--- config.mk ---
export PLATFORM = asap7
export DESIGN_NAME = iob2axi_wr_seq_flat
export DESIGN_NICKNAME = d
export VERILOG_FILES = /design/src/rtl/iob2axi_wr_seq_if.sv /design/src/rtl/iob2axi_wr_seq.sv /design/src/flat_wrapper.sv
export SDC_FILE = /design/constraint.sdc
export NUM_CORES = 1
export LEC_CHECK = 0
export CAP_MARGIN = 40
export CELL_PAD_IN_SITES_DETAIL_PLACEMENT = 1
export CELL_PAD_IN_SITES_GLOBAL_PLACEMENT = 1
export CORE_MARGIN = 2
export CORE_UTILIZATION = 40
export CORNER = WC
export DETAILED_ROUTE_END_ITERATION = 10
export DONT_BUFFER_PORTS = 1
export PLACE_DENSITY = 0.75
export SYNTH_ARGS = -nofsm -noshare
export SYNTH_HDL_FRONTEND = slang
export SYNTH_SLANG_ARGS = --single-unit
--- constraint.sdc ---
# times in ps, capacitances in fF
create_clock -name clk -period 3390 [get_ports clk]
set_input_delay 169.5 -clock clk [delete_from_list [all_inputs] [get_ports clk]]
set_output_delay 169.5 -clock clk [all_outputs]
set_load 1 [all_outputs]
--- src/rtl/iob2axi_wr_seq_if.sv ---
// Control interface between the burst sequencer (master) and the iob2axi_wr engine (slave).
interface iob2axi_wr_seq_if #(
  parameter int ADDR_W    = 32,
  parameter int AXI_LEN_W = 8
);
  logic                 wr_run;
  logic [ADDR_W-1:0]    wr_addr;
  logic [AXI_LEN_W-1:0] wr_length;
  logic                 wr_ready;
  logic                 wr_error;

  modport master (output wr_run, wr_addr, wr_length, input  wr_ready, wr_error);
  modport slave  (input  wr_run, wr_addr, wr_length, output wr_ready, wr_error);
endinterface

--- src/rtl/iob2axi_wr_seq.sv ---
// Splits one long write into AXI4 INCR bursts (<= MAX_BURST beats, no 4 KB crossing),
// issues them to the iob2axi_wr engine one at a time and aggregates their status.
module iob2axi_wr_seq #(
  parameter int ADDR_W    = 32,
  parameter int DATA_W    = 32,
  parameter int AXI_LEN_W = 8,
  parameter int MAX_BURST = 256,
  parameter int CNT_W     = 16
) (
  input  logic              clk,
  input  logic              rst,
  input  logic              start,
  input  logic [ADDR_W-1:0] base_addr,
  input  logic [CNT_W-1:0]  n_words,
  output logic              busy,
  output logic              done,
  output logic              error,
  output logic [CNT_W-1:0]  burst_cnt,
  iob2axi_wr_seq_if.master  wr
);
  localparam int B     = DATA_W / 8;
  localparam int OFF   = $clog2(B);
  localparam int BW    = AXI_LEN_W + 1;
  localparam int MW0   = (CNT_W > 13) ? CNT_W : 13;
  localparam int MW    = (MW0 > BW) ? MW0 : BW;

  typedef enum logic [2:0] {IDLE, CALC, ISSUE, WAIT_ACK, WAIT_DONE, DONE} state_t;

  state_t               state_q, state_d;
  logic [ADDR_W-1:0]    cur_addr_q, cur_addr_d;
  logic [CNT_W-1:0]     rem_q, rem_d;
  logic                 error_q, error_d;
  logic [CNT_W-1:0]     burst_cnt_q, burst_cnt_d;
  logic [ADDR_W-1:0]    wr_addr_q, wr_addr_d;
  logic [AXI_LEN_W-1:0] wr_length_q, wr_length_d;
  logic                 run;

  logic [12:0]          to_bnd;
  logic [MW-1:0]        rem_ext, bnd_ext, max_ext, beats_m;
  logic [BW-1:0]        beats;

  always_ff @(posedge clk or negedge rst) begin
    if (!rst) begin
      state_q     <= IDLE;
      cur_addr_q  <= '0;
      rem_q       <= '0;
      error_q     <= 1'b0;
      burst_cnt_q <= '0;
      wr_addr_q   <= '0;
      wr_length_q <= '0;
    end else begin
      state_q     <= state_d;
      cur_addr_q  <= cur_addr_d;
      rem_q       <= rem_d;
      error_q     <= error_d;
      burst_cnt_q <= burst_cnt_d;
      wr_addr_q   <= wr_addr_d;
      wr_length_q <= wr_length_d;
    end
  end

  // Burst size: the smallest of remaining words, MAX_BURST and words left in this 4 KB page.
  always_comb begin
    to_bnd  = (13'd4096 - {1'b0, cur_addr_q[11:0]}) >> OFF;
    rem_ext = MW'(rem_q);
    bnd_ext = MW'(to_bnd);
    max_ext = MW'(MAX_BURST);
    beats_m = rem_ext;
    if (max_ext < beats_m) beats_m = max_ext;
    if (bnd_ext < beats_m) beats_m = bnd_ext;
    beats   = BW'(beats_m);
  end

  always_comb begin
    state_d     = state_q;
    cur_addr_d  = cur_addr_q;
    rem_d       = rem_q;
    error_d     = error_q;
    burst_cnt_d = burst_cnt_q;
    wr_addr_d   = wr_addr_q;
    wr_length_d = wr_length_q;
    run         = 1'b0;
    case (state_q)
      IDLE: if (start) begin
        cur_addr_d  = base_addr & ~ADDR_W'(B - 1);
        rem_d       = n_words;
        error_d     = 1'b0;
        burst_cnt_d = '0;
        state_d     = (n_words == '0) ? DONE : CALC;
      end
      CALC: begin
        wr_addr_d   = cur_addr_q;
        wr_length_d = AXI_LEN_W'(beats - BW'(1));
        rem_d       = rem_q - CNT_W'(beats);
        cur_addr_d  = cur_addr_q + (ADDR_W'(beats) << OFF);
        state_d     = ISSUE;
      end
      ISSUE: if (wr.wr_ready) begin
        run     = 1'b1;
        state_d = WAIT_ACK;
      end
      WAIT_ACK: if (!wr.wr_ready) state_d = WAIT_DONE;
      // A failed burst is only recorded; the rest of the transfer still goes out.
      WAIT_DONE: if (wr.wr_ready) begin
        error_d     = error_q | wr.wr_error;
        burst_cnt_d = burst_cnt_q + CNT_W'(1);
        state_d     = (rem_q == '0) ? DONE : CALC;
      end
      DONE:    state_d = IDLE;
      default: state_d = IDLE;
    endcase
  end

  assign busy         = (state_q != IDLE);
  assign done         = (state_q == DONE);
  assign error        = error_q;
  assign burst_cnt    = burst_cnt_q;
  assign wr.wr_run    = run;
  assign wr.wr_addr   = wr_addr_q;
  assign wr.wr_length = wr_length_q;
endmodule

--- src/flat_wrapper.sv ---
// flat-port wrapper written by rule: the top's interface ports become plain ports
module iob2axi_wr_seq_flat 
#(
  parameter int ADDR_W    = 32,
  parameter int DATA_W    = 32,
  parameter int AXI_LEN_W = 8,
  parameter int MAX_BURST = 256,
  parameter int CNT_W     = 16
)
  (clk, rst, start, base_addr, n_words, busy, done, error, burst_cnt, wr_wr_run, wr_wr_addr, wr_wr_length, wr_wr_ready, wr_wr_error);
  iob2axi_wr_seq_if #(.ADDR_W(ADDR_W), .AXI_LEN_W(AXI_LEN_W)) wr_i ();
  input  logic clk;
  input  logic rst;
  input  logic start;
  input  logic [ADDR_W-1:0] base_addr;
  input  logic [CNT_W-1:0] n_words;
  output logic busy;
  output logic done;
  output logic error;
  output logic [CNT_W-1:0] burst_cnt;
  output wire logic [$bits(wr_i.wr_run)-1:0] wr_wr_run;
  output wire logic [$bits(wr_i.wr_addr)-1:0] wr_wr_addr;
  output wire logic [$bits(wr_i.wr_length)-1:0] wr_wr_length;
  input wire logic [$bits(wr_i.wr_ready)-1:0] wr_wr_ready;
  input wire logic [$bits(wr_i.wr_error)-1:0] wr_wr_error;
  assign wr_wr_run = wr_i.wr_run;
  assign wr_wr_addr = wr_i.wr_addr;
  assign wr_wr_length = wr_i.wr_length;
  assign wr_i.wr_ready = wr_wr_ready;
  assign wr_i.wr_error = wr_wr_error;
  iob2axi_wr_seq #(.ADDR_W(ADDR_W), .DATA_W(DATA_W), .AXI_LEN_W(AXI_LEN_W), .MAX_BURST(MAX_BURST), .CNT_W(CNT_W)) u_core (.clk(clk), .rst(rst), .start(start), .base_addr(base_addr), .n_words(n_words), .busy(busy), .done(done), .error(error), .burst_cnt(burst_cnt), .wr(wr_i));
endmodule
# Yosys cells after proc, flatten, opt, wreduce, memory -nomap -nowiden
# Cells that the tools add are included.
[word_totals]
word_cells = 54
regBits = 108
input_bits = 53
[classes]
muxes = 21
magnitude_cmp = 2
bitwise_logic = 1
eq_ne = 9
n_reduce_logical = 9
add_sub_neg = 5
[ops]
columns = ["operator", "count"]
rows = [
  ["16-bit 2-to-1 mux", 4],
  ["16-bit case mux with 2 select lines", 2],
  ["32-bit case mux with 2 select lines", 1],
  ["32-bit by 11-bit adder with 32-bit output", 1],
  ["16-bit logical NOT", 2],
  ["32-bit 2-to-1 mux", 1],
  ["3-bit 2-to-1 mux", 6],
  ["16-bit by 1-bit adder with 16-bit output (second input constant)", 1],
  ["11-bit by 16-bit < comparator with 1-bit output", 1],
  ["9-bit by 16-bit < comparator with 1-bit output (first input constant)", 1],
  ["16-bit by 9-bit subtractor with 16-bit output", 1],
  ["3-bit case mux with 5 select lines", 1],
  ["13-bit by 12-bit subtractor with 13-bit output (first input constant)", 1],
  ["9-bit 2-to-1 mux", 1],
  ["2-bit inequality test (second input constant)", 4],
  ["8-bit by 1-bit subtractor with 8-bit output (second input constant)", 1],
  ["3-bit by 2-bit == test with 1-bit output (second input constant)", 2],
  ["3-bit == test (second input constant)", 2],
  ["1-bit 2-to-1 mux", 4],
  ["4-bit AND reduction", 1],
  ["2-bit nonzero test", 2],
  ["3-bit by 1-bit == test with 1-bit output (second input constant)", 1],
  ["3-bit logical NOT", 1],
  ["3-bit AND reduction", 1],
  ["other kinds (4)", 4],
]

# Logic depth before layout (Yosys ltp)
# Gate-level depths: netlist of run 1.
[logic_depth]
depth_word = 6
depth_mapped = 27
depth_no_buf = 20

# Worst setup path after synthesis of run 1
# No wires, ideal clock.
[synth_path]
path_kind = "register to register"
from = "register u_core.cur_addr_q[4]"
to = "register u_core.cur_addr_q[14]"
setup_ps = 34.5
slack_ps = 2216.0
stages_incl_launch_ff = 25
required_ps = 3355.5
period_less_slack_ps = 1174.0
arrival_time_ps = 1139.5
path_buffers = 4
path_cell_list = "DFFASRHQNx1 -> AND5x2 -> AND3x2 -> XNOR2x2 -> XNOR2x1 -> OR5x1 -> AO21x2 -> BUFx6f -> AND2x2 -> BUFx3 -> NOR2x1 -> AO21x1 -> BUFx2 -> FAx1 -> INVx1 -> AO21x1 -> AOI211x1 -> OR4x1 -> AO221x1 -> AO221x1 -> AOI21x1 -> AO211x2 -> BUFx6f -> AO32x1 -> AO22x2"
[synth_between]
elab_chain_len = 5
[synth_rtl]
columns = ["item", "line", "text"]
rows = [
  ["from (decl)", "iob2axi_wr_seq.sv:30", "logic [ADDR_W-1:0] cur_addr_q, cur_addr_d;"],
  ["from (signal assigned)", "iob2axi_wr_seq.sv:53", "cur_addr_q <= cur_addr_d;"],
  ["13-bit by 12-bit subtractor with 13-bit output", "iob2axi_wr_seq.sv:64", "to_bnd = (13'd4096 - {1'b0, cur_addr_q[11:0]}) >> OFF;"],
  ["11-bit by 16-bit < comparator with 1-bit output", "iob2axi_wr_seq.sv:70", "if (bnd_ext < beats_m) beats_m = bnd_ext;"],
  ["9-bit 2-to-1 mux", "iob2axi_wr_seq.sv:70", ""],
  ["32-bit by 11-bit adder with 32-bit output (*)", "iob2axi_wr_seq.sv:95", "cur_addr_d = cur_addr_q + (ADDR_W'(beats) << OFF);"],
  ["32-bit case mux with 2 select lines (*)", "iob2axi_wr_seq.sv:83", "case (state_q)"],
]
# Mark *: on every way between the ends. The rest lies on a longest branch, timed or not.
# A chain may end at the register's enable or synchronous reset.

# Final worst setup path of run 1
[layout_path]
from = "register u_core.cur_addr_q[2]"
to = "register u_core.cur_addr_q[30]"
# The elaborated chain is that of the path after synthesis.

==> impl_metrics.json, run 1 <==
{
  "critical-path-max-stage-delay_ps": 161,
  "highest_delay_cell_along_the_critical_path": "DFFASRHQNx1",
  "area.growth.synth_to_final_pct": 4.051,
  "min_period_over_period_pct": 41.67,
  "fmaxAchievable_ghz": 0.7079,
  "synth_area_leader_cell": "DFFASRHQNx1",
  "worst-path-buf-inv": 1,
  "timing.reg2reg.worst_path_depth": 20,
  "drt-vias-per-instance": 8.139,
  "internal_power_w": 0.0001173,
  "switching_fraction_of_total_power_pct": 45.75,
  "cts_resized": 0,
  "clock_tree.htree_level_count": 3,
  "remaining_drc_errors": 0,
  "max_cap_viol_count": 0,
  "clock-root-buffer": "BUFx4",
  "register_area_um2": 39.42,
  "synth-seq-cells": 104,
  "timing.rr.start": "u_core.cur_addr_q[2]",
  "wl_per_cell_um": 2.795,
  "post-place-cells": 1141,
  "cts_hold_buffers": 0,
  "postSynth.asyncResetShare_pct": 100.0,
  "path_cells": "AND5x2 > AND3x2 > XNOR2x2 > XNOR2x1 > OR5x1 > AO21x2 > AND2x2 > NOR2x1 > AO21x1 > FAx1 > INVx1 > AO21x1 > AOI211x1 > OR4x1 > AO221x1 > AO221x1 > AOI21x1 > AO211x2 > AND3x1 > AO221x1",
  "totalNegativeSetupSlack_ps": 0,
  "hold_viol": 0,
  "multiInputGateArea_um2": 72.54,
  "drv_slew": 0,
  "grt_util_all_layers_pct": 8.232,
  "routed_wirelength_um": 3234,
  "synth_top_flop_cell": "DFFASRHQNx1",
  "timing.max_slew.rel_slack_pct": 24.36,
  "detailed_place_hpwl_um": 2428,
  "fill_cells": 1959,
  "ys_top_cells_by_area": "DFFASRHQNx1, OR3x1, INVx1",
  "total_power_w": 0.0002184,
  "hold-worst-slack_ps": 30.70,
  "post-synth-top-count-cell": "INVx1",
  "pin_count_of_the_biggest_net_entering_global_routing": 105,
  "rrSetupSlack_ps": 1977,
  "cpMostUsedCell": "AO221x1",
  "worstSkewPairLatency_ps": 103,
  "critical_path.max_fanout": 22,
  "maximum_resistive_drop_on_vdd_uv": 419.5,
  "finalWeightedCongestion": 0.5674,
  "die_width_um": 21.59,
  "synth_top_cell_area_share_pct": 31.84,
  "post-cts-setup-buffers": 0,
  "syn-mean-instance-area_um2": 0.1269,
  "timing.critical_path.required_ps": 3463,
  "tritoncts_clock_tree": "built",
  "final_net_count": 1079,
  "synth_sequential_area_ratio_pct": 31.84,
  "timing.rr.end": "u_core.cur_addr_q[30]",
  "layout.cells.non_filler": 1157,
  "ant_nets": 0,
  "critPathTopFamily": "simple AND/OR/NAND/NOR gates",
  "power_frac_comb_pct": 63.0,
  "power.density_nw_per_um2": 1695,
  "critical_path.endpoint_type": "register",
  "effective_utilization_at_floorplan_pct": 40.95,
  "dieArea_um2": 466.3,
  "numClockSinks": 104,
  "floorplan.rows": 64,
  "min_path_type": "input pin to asynchronous set/reset pin",
  "postSynthCellCount": 976,
  "port_buffers": 0,
  "run_status": "complete, no violations",
  "detailroute.via_count": 9417,
  "unrepaired_setup_endpoints_after_global_routing": "false",
  "yosys-top-cells-count": "INVx1, DFFASRHQNx1, OR3x1",
  "io-pin-count": 113,
  "mappedNetlistArea_um2": 123.8,
  "worst_slew_pin_slew_ps": 242.1,
  "post-route-min-period_ps": 1413,
  "die_height_um": 21.59,
  "netSwitchingPower_w": 0.00009990,
  "share_seq_of_total_power_pct": 29.0,
  "cts-buffers-inserted": 9,
  "drt-initial-drc-count": 235,
  "core-area_um2": 302.3,
  "grt_pass1_vias": 8545,
  "netlist-cell-type-count": 47,
  "ratio_of_cells_with_drive_above_1_in_the_final_layout_pct": 23.42,
  "worst_setup_path_category": "register to register",
  "kind_of_start_point_of_the_critical_path": "register",
  "first_pass_grt_wire_length_um": 4863,
  "drt_first_pass_iters": 4,
  "overflow": 0,
  "clock_power_share_pct": 8.1,
  "setup-violations-final": 0,
  "yosysWarnings": 1,
  "power.leakage_nw": 1215,
  "clock_skew_ps": 10.02,
  "cts.reportedPaths.clkPinSlew_ps": 50,
  "num_antenna_cells": 0,
  "cts_max_path_buffers": 2,
  "arrival_ps": 1485
}
kinds of logic after synthesis:
family	count (synthesis)	synth area share (%)
and+or+nand+nor	350	26.17
AOI/OAI and AO/OA	270	26.59
buffers and inverters	205	9.515
DFF	104	31.84
xor gates and xnor gates	37	4.852
adders and majority gates	8	0.9656
other	2	0.07065
flip-flops by register name, summed over array words and instances (netlist names):
name / flops
u_core.cur_addr_q: 30
u_core.wr.wr_addr: 30
u_core.burst_cnt: 16
u_core.rem_ext: 16
u_core.wr.wr_length: 8
u_core.state_q: 3
u_core.error: 1
layer usage:
metal / vias up / wire length, um / global-route usage (%) / part of all wire [%]
M7: - / 0 / 0 / 0
M6: 0 / 0 / 0 / 0
M5: 0 / 110 / 2.107 / 3.4
M4: 75 / 319 / 2.173 / 9.9
M3: 545 / 1576 / 16.82 / 49
M2: 5398 / 1228 / 18.84 / 38
M1: 3399 / - / - / -
final cells by class:
class	count	area share (%)
Tie cell	106	3.599
Multi-Input combinational cell	665	56.30
Clock buffer	14	1.358
Timing Repair Buffer	7	0.4753
Inverter	131	4.448
Tap cell	128	2.897
Clock inverter	2	0.3169
Sequential cell	104	30.60
per-stage QoR:
step / setup WS, ps / util (%) / cell area (um2)
CTS: 1989 / 42.61 / 128.8
finish: 1977 / 42.61 / 128.8
global route: 1933 / 42.61 / 128.8
detailed placement: 2000 / 41.90 / 126.7
global placement: 2006 / 41.85 / 126.5
floorplan: 2216 / - / 128.4
cell usage in the layout, fill, tap and decap left out, drive strengths merged, types with 15 or more instances in the layout:
| master | count |
|---|---|
| AND2 | 56 |
| AND3 | 67 |
| AND4 | 19 |
| AO21 | 46 |
| AO221 | 18 |
| AO32 | 16 |
| AOI21 | 32 |
| BUF | 21 |
| DFFASRHQN | 104 |
| INV | 132 |
| NAND2 | 54 |
| NOR2 | 23 |
| OA21 | 54 |
| OA211 | 25 |
| OAI21 | 27 |
| OR2 | 15 |
| OR3 | 75 |
| OR4 | 18 |
| TIEHI | 104 |
| XNOR2 | 30 |
power groups by stage:
stage | clock network [W] | registers (W) | logic [W]
2_1_floorplan | 0 | 0.0000568 | 0.000133
3_3_place_gp | 0 | 0.0000638 | 0.000136
3_5_place_dp | 0 | 0.0000640 | 0.000137
4_1_cts | 0.0000179 | 0.0000632 | 0.000138
5_1_grt | 0.0000188 | 0.0000645 | 0.000145
6_report | 0.0000177 | 0.0000632 | 0.000137
how the worst max path moves through the flow:
stage | start | to | slack (ps) | cells past startpoint
floorplan | u_core.cur_addr_q[4] | u_core.cur_addr_q[14] | 2216 | 24
global placement | u_core.cur_addr_q[2] | u_core.cur_addr_q[30] | 2006 | 20
detailed placement | u_core.cur_addr_q[2] | u_core.cur_addr_q[30] | 2000 | 20
CTS | u_core.cur_addr_q[2] | u_core.cur_addr_q[30] | 1989 | 20
global route | u_core.cur_addr_q[2] | u_core.cur_addr_q[30] | 1933 | 20
finish | u_core.cur_addr_q[2] | u_core.cur_addr_q[30] | 1977 | 20
No activity file was read; power rests on OpenSTA's default activity.
==> run 2, diff against run 1 <==
ABC_AREA = 1   (was not set)
PLACE_DENSITY = 0.76   (was 0.75)
clock period = 1320 ps   (was 3390 ps; I/O delays follow)
==> impl_metrics.json, run 2 <==
{
  "run_status": "complete, no violations",
  "wl_per_cell_um": 2.382,
  "yosys-top-cells-count": "INVx1, NOR2x1, DFFASRHQNx1",
  "synth_top_flop_cell": "DFFASRHQNx1",
  "arrival_ps": 1246,
  "clock_power_share_pct": 5.8,
  "first_pass_grt_wire_length_um": 5119,
  "fmaxAchievable_ghz": 0.8516,
  "share_seq_of_total_power_pct": 21.6,
  "post_synthesis_share_of_cell_area_spent_on_and_or_nand_and_nor_gates_pct": 31.41,
  "critical_path.endpoint_type": "register",
  "timing.rr.start": "u_core.rem_ext[9]",
  "cts-buffers-inserted": 9,
  "effective_utilization_at_floorplan_pct": 41.11,
  "final_net_count": 1303,
  "netlist-cell-type-count": 42,
  "postSynth.asyncResetShare_pct": 100.0,
  "cts.reportedPaths.clkPinSlew_ps": 51,
  "power_frac_comb_pct": 72.5,
  "port_buffers": 0,
  "postSynthCellCount": 1112,
  "internal_power_w": 0.0003305,
  "kind_of_start_point_of_the_critical_path": "register",
  "max_cap_viol_count": 0,
  "min_path_type": "input pin to asynchronous set/reset pin",
  "ratio_of_cells_with_drive_above_1_in_the_final_layout_pct": 19.79,
  "timing.rr.end": "u_core.cur_addr_q[25]",
  "maximum_resistive_drop_on_vdd_uv": 1111,
  "post-cts-setup-buffers": 0,
  "synth_compound_gate_area_share_pct": 26.73,
  "remaining_drc_errors": 0,
  "layout_commonest_cell": "INVx1",
  "worst-path-buf-inv": 3,
  "cts_max_path_buffers": 2,
  "switching_fraction_of_total_power_pct": 54.22,
  "timing.critical_path.required_ps": 1392,
  "register_area_um2": 39.42,
  "synthXorXnorAreaFrac_pct": 2.194,
  "totalNegativeSetupSlack_ps": 0,
  "clock_skew_ps": 9.334,
  "clock-root-buffer": "BUFx4",
  "finalWeightedCongestion": 0.5787,
  "cpMostUsedCell": "AOI21x1",
  "num_antenna_cells": 0,
  "drv_slew": 0,
  "synth_sequential_area_ratio_pct": 29.66,
  "worst_setup_path_category": "register to register",
  "rrSetupSlack_ps": 146,
  "mappedNetlistArea_um2": 132.9,
  "critical-path-max-stage-delay_ps": 139,
  "drt-vias-per-instance": 7.066,
  "ant_nets": 0,
  "numClockSinks": 104,
  "unrepaired_setup_endpoints_after_global_routing": "false",
  "critPathTopFamily": "simple AND/OR/NAND/NOR gates",
  "mostFrequentLayoutCells": "INVx1, NOR2x1, DFFASRHQNx1, TIEHIx1, OAI21x1",
  "total_power_w": 0.0007249,
  "timing.max_slew.rel_slack_pct": 18.96,
  "min_period_over_period_pct": 88.96,
  "syn-mean-instance-area_um2": 0.1195,
  "drt-initial-drc-count": 164,
  "dieArea_um2": 494.1,
  "worst_slack_ps": 145.7,
  "post-synth-top-count-cell": "INVx1",
  "fill_cells": 2247,
  "synth_area_leader_cell": "DFFASRHQNx1",
  "critical_path.max_fanout": 13,
  "timing.reg2reg.worst_path_depth": 24,
  "area.growth.synth_to_final_pct": 8.600,
  "worst_slew_pin_slew_ps": 259.3,
  "netSwitchingPower_w": 0.0003931,
  "multiInputGateArea_um2": 80.60,
  "highest_delay_cell_along_the_critical_path": "DFFASRHQNx1",
  "detailed_place_hpwl_um": 2600,
  "post-route-min-period_ps": 1174,
  "tritoncts_clock_tree": "built",
  "power.leakage_nw": 1312,
  "detailroute.via_count": 9787,
  "pin_count_of_the_biggest_net_entering_global_routing": 105,
  "ys_top_cells_by_area": "DFFASRHQNx1, OAI21x1, AOI21x1",
  "clock_tree.htree_level_count": 3,
  "power.density_nw_per_um2": 5022,
  "io-pin-count": 113,
  "routed_wirelength_um": 3299,
  "post-place-ws_ps": 171.3,
  "drt_first_pass_iters": 3,
  "core-area_um2": 323.3,
  "die_width_um": 22.23,
  "synth_comb_area_leader": "simple AND/OR/NAND/NOR gates",
  "overflow": 0,
  "synth-seq-cells": 104,
  "floorplan.rows": 66,
  "grt_util_all_layers_pct": 8.153,
  "grt_pass1_vias": 9590,
  "synth_top_cell_area_share_pct": 29.66,
  "hold_viol": 0,
  "yosysWarnings": 1,
  "worstSkewPairLatency_ps": 103,
  "path_cells": "NAND2x2 > NOR2x2 > NAND2x2 > AOI21x1 > BUFx6f > BUFx6f > NAND2x2 > NAND2x1 > NAND2x1 > AOI21x1 > NOR2x1 > NAND2x1 > AOI21x1 > NOR2x2 > BUFx2 > NAND2x2 > NAND2x1 > AND2x2 > AOI21x1 > AOI21x1 > OAI21x1 > OAI21x1 > OR2x2 > AOI21x1",
  "die_height_um": 22.23,
  "setup-violations-final": 0,
  "adder_cell_area_share_of_the_yosys_netlist_pct": 0.3072,
  "hold-worst-slack_ps": 7.185
}
[run 2: changes by cell type in the layout (fill, tap and decap cells not counted), sizes merged, moves of 43 or more]
cell | previous run | this run
AO21 | 46 | 89
INV | 132 | 202
BUF | 21 | 77
NAND2 | 54 | 125
NOR2 | 23 | 125
OAI21 | 27 | 103
OR3 | 75 | 4
AOI21 | 32 | 94
[run 2: worst max-delay path by stage]
stage | startpoint | to | slack (ps) | cells past startpoint
floorplan | u_core.rem_ext[9] | u_core.cur_addr_q[12] | 359 | 23
global placement | u_core.rem_ext[9] | u_core.cur_addr_q[25] | 156 | 22
detailed placement | u_core.rem_ext[9] | u_core.cur_addr_q[25] | 171 | 24
CTS | u_core.rem_ext[9] | u_core.cur_addr_q[25] | 158 | 24
global route | u_core.rem_ext[9] | u_core.cur_addr_q[25] | 113 | 24
finish | u_core.rem_ext[9] | u_core.cur_addr_q[25] | 146 | 24
[run 2: kinds of logic after synthesis]
family | Yosys count
AOI/OAI and AO/OA | 326
DFF | 104
adders and majority gates | 2
and+or+nand+nor | 418
buffers and inverters | 242
other | 2
xor gates and xnor gates | 18
[run 2: timing repair]
| item | CTS | global route |
|---|---|---|
| hold buffers | 55 | 0 |
| hold endpoints to repair | 150 | 0 |
| endpoints found under the setup margin | 0 | 0 |
[run 2: layout make-up]
type	instances	share of cell area, %
tap	132	2.667
tie	106	3.212
clock inverter	5	0.3333
inverter	197	6.152
timing repair buffer	66	3.606
clock buffer	11	0.8788
multi-input combinational	764	55.84
sequential	104	27.31
[run 2: power groups by stage]
stage,Combinational [W],Clock (W),Sequential (W)
floorplan,0.000480,0,0.000144
global placement,0.000513,0,0.000158
global route,0.000556,0.0000451,0.000160
CTS,0.000529,0.0000428,0.000157
finish,0.000526,0.0000423,0.000157
detailed placement,0.000520,0,0.000159
[run 2: routing by layer]
| metal | track usage [%] | vias to the layer above | routed length, um |
|---|---|---|---|
| M7 | 0 | - | 0 |
| M6 | 0 | 0 | 0 |
| M5 | 2.529 | 0 | 164 |
| M4 | 2.575 | 113 | 274 |
| M3 | 17.40 | 448 | 1671 |
| M2 | 16.99 | 5513 | 1188 |
| M1 | - | 3713 | - |
[run 2: stage by stage]
stage / utilization, % / cell area [um2] / instances
floorplan: - / 137.5 / 1216
global placement: 42.74 / 138.2 / 1312
detailed placement: 42.83 / 138.5 / 1314
CTS: 44.64 / 144.3 / 1385
global route: 44.64 / 144.3 / 1385
finish: 44.64 / 144.3 / 1385
==> run 3, diff against run 2 <==
==> constraint.sdc (replaced) <==
# times in ps, capacitances in fF
create_clock -name clk -period 1320 [get_ports clk]
set_input_delay 132 -clock clk [delete_from_list [all_inputs] [get_ports clk]]
set_output_delay 132 -clock clk [all_outputs]
set_load 1 [all_outputs]
==> impl_metrics.json, run 3 (synthesized netlist as in run 2, its figures left out) <==
{
  "run_status": "finished, violations left",
  "failing_checks": "max-slew violations",
  "timing.critical_path.required_ps": 1395,
  "timing.rr.start": "u_core.rem_ext[9]",
  "clock-root-buffer": "BUFx4",
  "detailed_place_hpwl_um": 2567,
  "cts.reportedPaths.clkPinSlew_ps": 50,
  "cts-buffers-inserted": 9,
  "port_buffers": 0,
  "max_cap_viol_count": 0,
  "worst_hold_path.num_cells": 1,
  "kind_of_start_point_of_the_critical_path": "register",
  "power_frac_comb_pct": 71.9,
  "netSwitchingPower_w": 0.0003894,
  "dieArea_um2": 494.1,
  "path_cells": "NAND2x2 > NOR2x2 > NAND2x2 > AOI21x1 > BUFx6f > BUFx6f > NAND2x2 > NAND2x1 > NAND2x1 > AOI21x1 > NOR2x1 > NAND2x1 > AOI21x1 > NOR2x2 > BUFx2 > NAND2x2 > NAND2x1 > AND2x2 > AOI21x1 > AOI21x1 > OAI21x1 > OAI21x1 > OR2x2 > AOI21x1",
  "grt_util_all_layers_pct": 7.998,
  "min_period_over_period_pct": 87.44,
  "drv_slew": 15,
  "power.leakage_nw": 1264,
  "pin_count_of_the_biggest_net_entering_global_routing": 105,
  "clock_skew_ps": 8.867,
  "die_height_um": 22.23,
  "worstSkewPairLatency_ps": 104,
  "min_path_type": "input pin to register",
  "multiInputGateArea_um2": 80.60,
  "power.density_nw_per_um2": 5119,
  "timing.reg2reg.worst_path_depth": 24,
  "detailroute.via_count": 9421,
  "highest_delay_cell_along_the_critical_path": "DFFASRHQNx1",
  "finalWeightedCongestion": 0.5780,
  "tritoncts_clock_tree": "built",
  "io-pin-count": 113,
  "post_dp_cell_area_um2": 138.4,
  "worst_slew_pin_slew_ps": 330.5,
  "fin_area_um2": 140.5,
  "routed_wirelength_um": 3220,
  "post-route-min-period_ps": 1154,
  "internal_power_w": 0.0003285,
  "clock_tree.htree_level_count": 3,
  "clock_power_share_pct": 6.3,
  "hold_viol": 0,
  "totalNegativeSetupSlack_ps": 0,
  "wl_per_cell_um": 2.421,
  "final_net_count": 1248,
  "numClockSinks": 104,
  "hold_path.startpoint": "wr_wr_ready",
  "grt_pass1_vias": 9093,
  "fmaxAchievable_ghz": 0.8664,
  "register_area_um2": 39.42,
  "worst-path-buf-inv": 3,
  "rrSetupSlack_ps": 166,
  "first_pass_grt_wire_length_um": 4971,
  "cpMostUsedCell": "AOI21x1",
  "worst_setup_path_category": "register to register",
  "critical_path.max_fanout": 13,
  "share_seq_of_total_power_pct": 21.8,
  "setup-violations-final": 0,
  "critPathTopFamily": "simple AND/OR/NAND/NOR gates",
  "mostFrequentLayoutCells": "INVx1, NOR2x1, DFFASRHQNx1, TIEHIx1, OAI21x1",
  "unrepaired_setup_endpoints_after_global_routing": "false",
  "effective_utilization_at_floorplan_pct": 41.11,
  "drt-initial-drc-count": 159,
  "fill_cells": 2188,
  "area.growth.synth_to_final_pct": 5.705,
  "die_width_um": 22.23,
  "maximum_resistive_drop_on_vdd_uv": 1172,
  "core-area_um2": 323.3,
  "cts_max_path_buffers": 2,
  "timing.rr.end": "u_core.cur_addr_q[25]",
  "remaining_drc_errors": 0,
  "ratio_of_cells_with_drive_above_1_in_the_final_layout_pct": 16.11,
  "critical-path-max-stage-delay_ps": 138,
  "switching_fraction_of_total_power_pct": 54.15,
  "critical_path.endpoint_type": "register",
  "layout_commonest_cell": "INVx1",
  "arrival_ps": 1229,
  "timing.max_slew.rel_slack_pct": -3.297,
  "floorplan.rows": 66,
  "min_to": "u_core.state_q[0]",
  "num_antenna_cells": 0,
  "drt-vias-per-instance": 7.083,
  "overflow": 0,
  "ant_nets": 0,
  "drt_first_pass_iters": 4
}
==> run 3: changes by cell type in the layout (fill, tap and decap cells not counted), sizes merged <==
cell	delta
INV	-1
BUF	-54
==> run 3: metal layers <==
| layer | share of wire, % | vias to the layer above | routed length [um] | track usage, % |
|---|---|---|---|---|
| M7 | 0 | - | 0 | 0 |
| M1 | - | 3603 | - | - |
| M2 | 35 | 5280 | 1139 | 16.48 |
| M5 | 4.8 | 0 | 153 | 2.447 |
| M6 | 0 | 0 | 0 | 0 |
| M4 | 9.5 | 107 | 307 | 3.050 |
| M3 | 50 | 431 | 1619 | 16.84 |
==> run 3: worst register-to-register path: stages, from the launching register on <==
cell and delay, ps:
DFFASRHQNx1 138, NAND2x2 47, NOR2x2 32, NAND2x2 42
AOI21x1 39, BUFx6f 43, BUFx6f 36, NAND2x2 25
NAND2x1 25, NAND2x1 23, AOI21x1 23, NOR2x1 22
NAND2x1 17, AOI21x1 76, NOR2x2 103, BUFx2 82
NAND2x2 29, NAND2x1 34, AND2x2 43, AOI21x1 37
AOI21x1 36, OAI21x1 70, OAI21x1 38, OR2x2 45
AOI21x1 17
==> run 3: power groups by stage <==
stage / Combinational (W) / Sequential [W] / Clock (W)
6_report: 0.000517 / 0.000157 / 0.0000450
3_3_place_gp: 0.000512 / 0.000159 / 0
3_5_place_dp: 0.000518 / 0.000159 / 0
5_1_grt: 0.000548 / 0.000160 / 0.0000481
2_1_floorplan: 0.000480 / 0.000144 / 0
4_1_cts: 0.000521 / 0.000157 / 0.0000458
==> run 3: final cells by class <==
| cell class | instances | area share, % |
|---|---|---|
| multi-input combinational | 764 | 57.37 |
| sequential | 104 | 28.06 |
| inverter | 197 | 6.320 |
| tie | 106 | 3.300 |
| tap | 132 | 2.740 |
| clock buffer | 12 | 1.069 |
| timing repair buffer | 11 | 0.8510 |
| clock inverter | 4 | 0.2906 |
==> run 3: how the worst max path moves through the flow <==
stage / cells past startpoint / end / slack, ps / start
finish: 24 / u_core.cur_addr_q[25] / 166 / u_core.rem_ext[9]
global route: 24 / u_core.cur_addr_q[25] / 121 / u_core.rem_ext[9]
CTS: 24 / u_core.cur_addr_q[25] / 167 / u_core.rem_ext[9]
detailed placement: 24 / u_core.cur_addr_q[25] / 178 / u_core.rem_ext[9]
global placement: 22 / u_core.cur_addr_q[25] / 148 / u_core.rem_ext[9]
floorplan: 23 / u_core.cur_addr_q[12] / 359 / u_core.rem_ext[9]
==> run 3: per-stage QoR <==
| step | power, W | setup WS [ps] | util (%) | hold slack, ps | std cells |
|---|---|---|---|---|---|
| after floorplan | 0.0006241 | 358.8 | - | 79.09 | 1216 |
| after CTS | 0.0007239 | 167.4 | 43.45 | 18.82 | 1330 |
| after global placement | 0.0006710 | 147.5 | 42.72 | 83.18 | 1311 |
| after detailed placement | 0.0006773 | 178.3 | 42.81 | 83.17 | 1313 |
| final | 0.0007192 | 165.8 | 43.45 | 23.47 | 1330 |
| after global routing | 0.0007559 | 120.8 | 43.45 | 14.97 | 1330 |
==> run 3: timing repair <==
item | in CTS | in global routing
hold endpoints to repair | 104 | 0
setup buffers | 0 | 0
hold buffers | 1 | 0
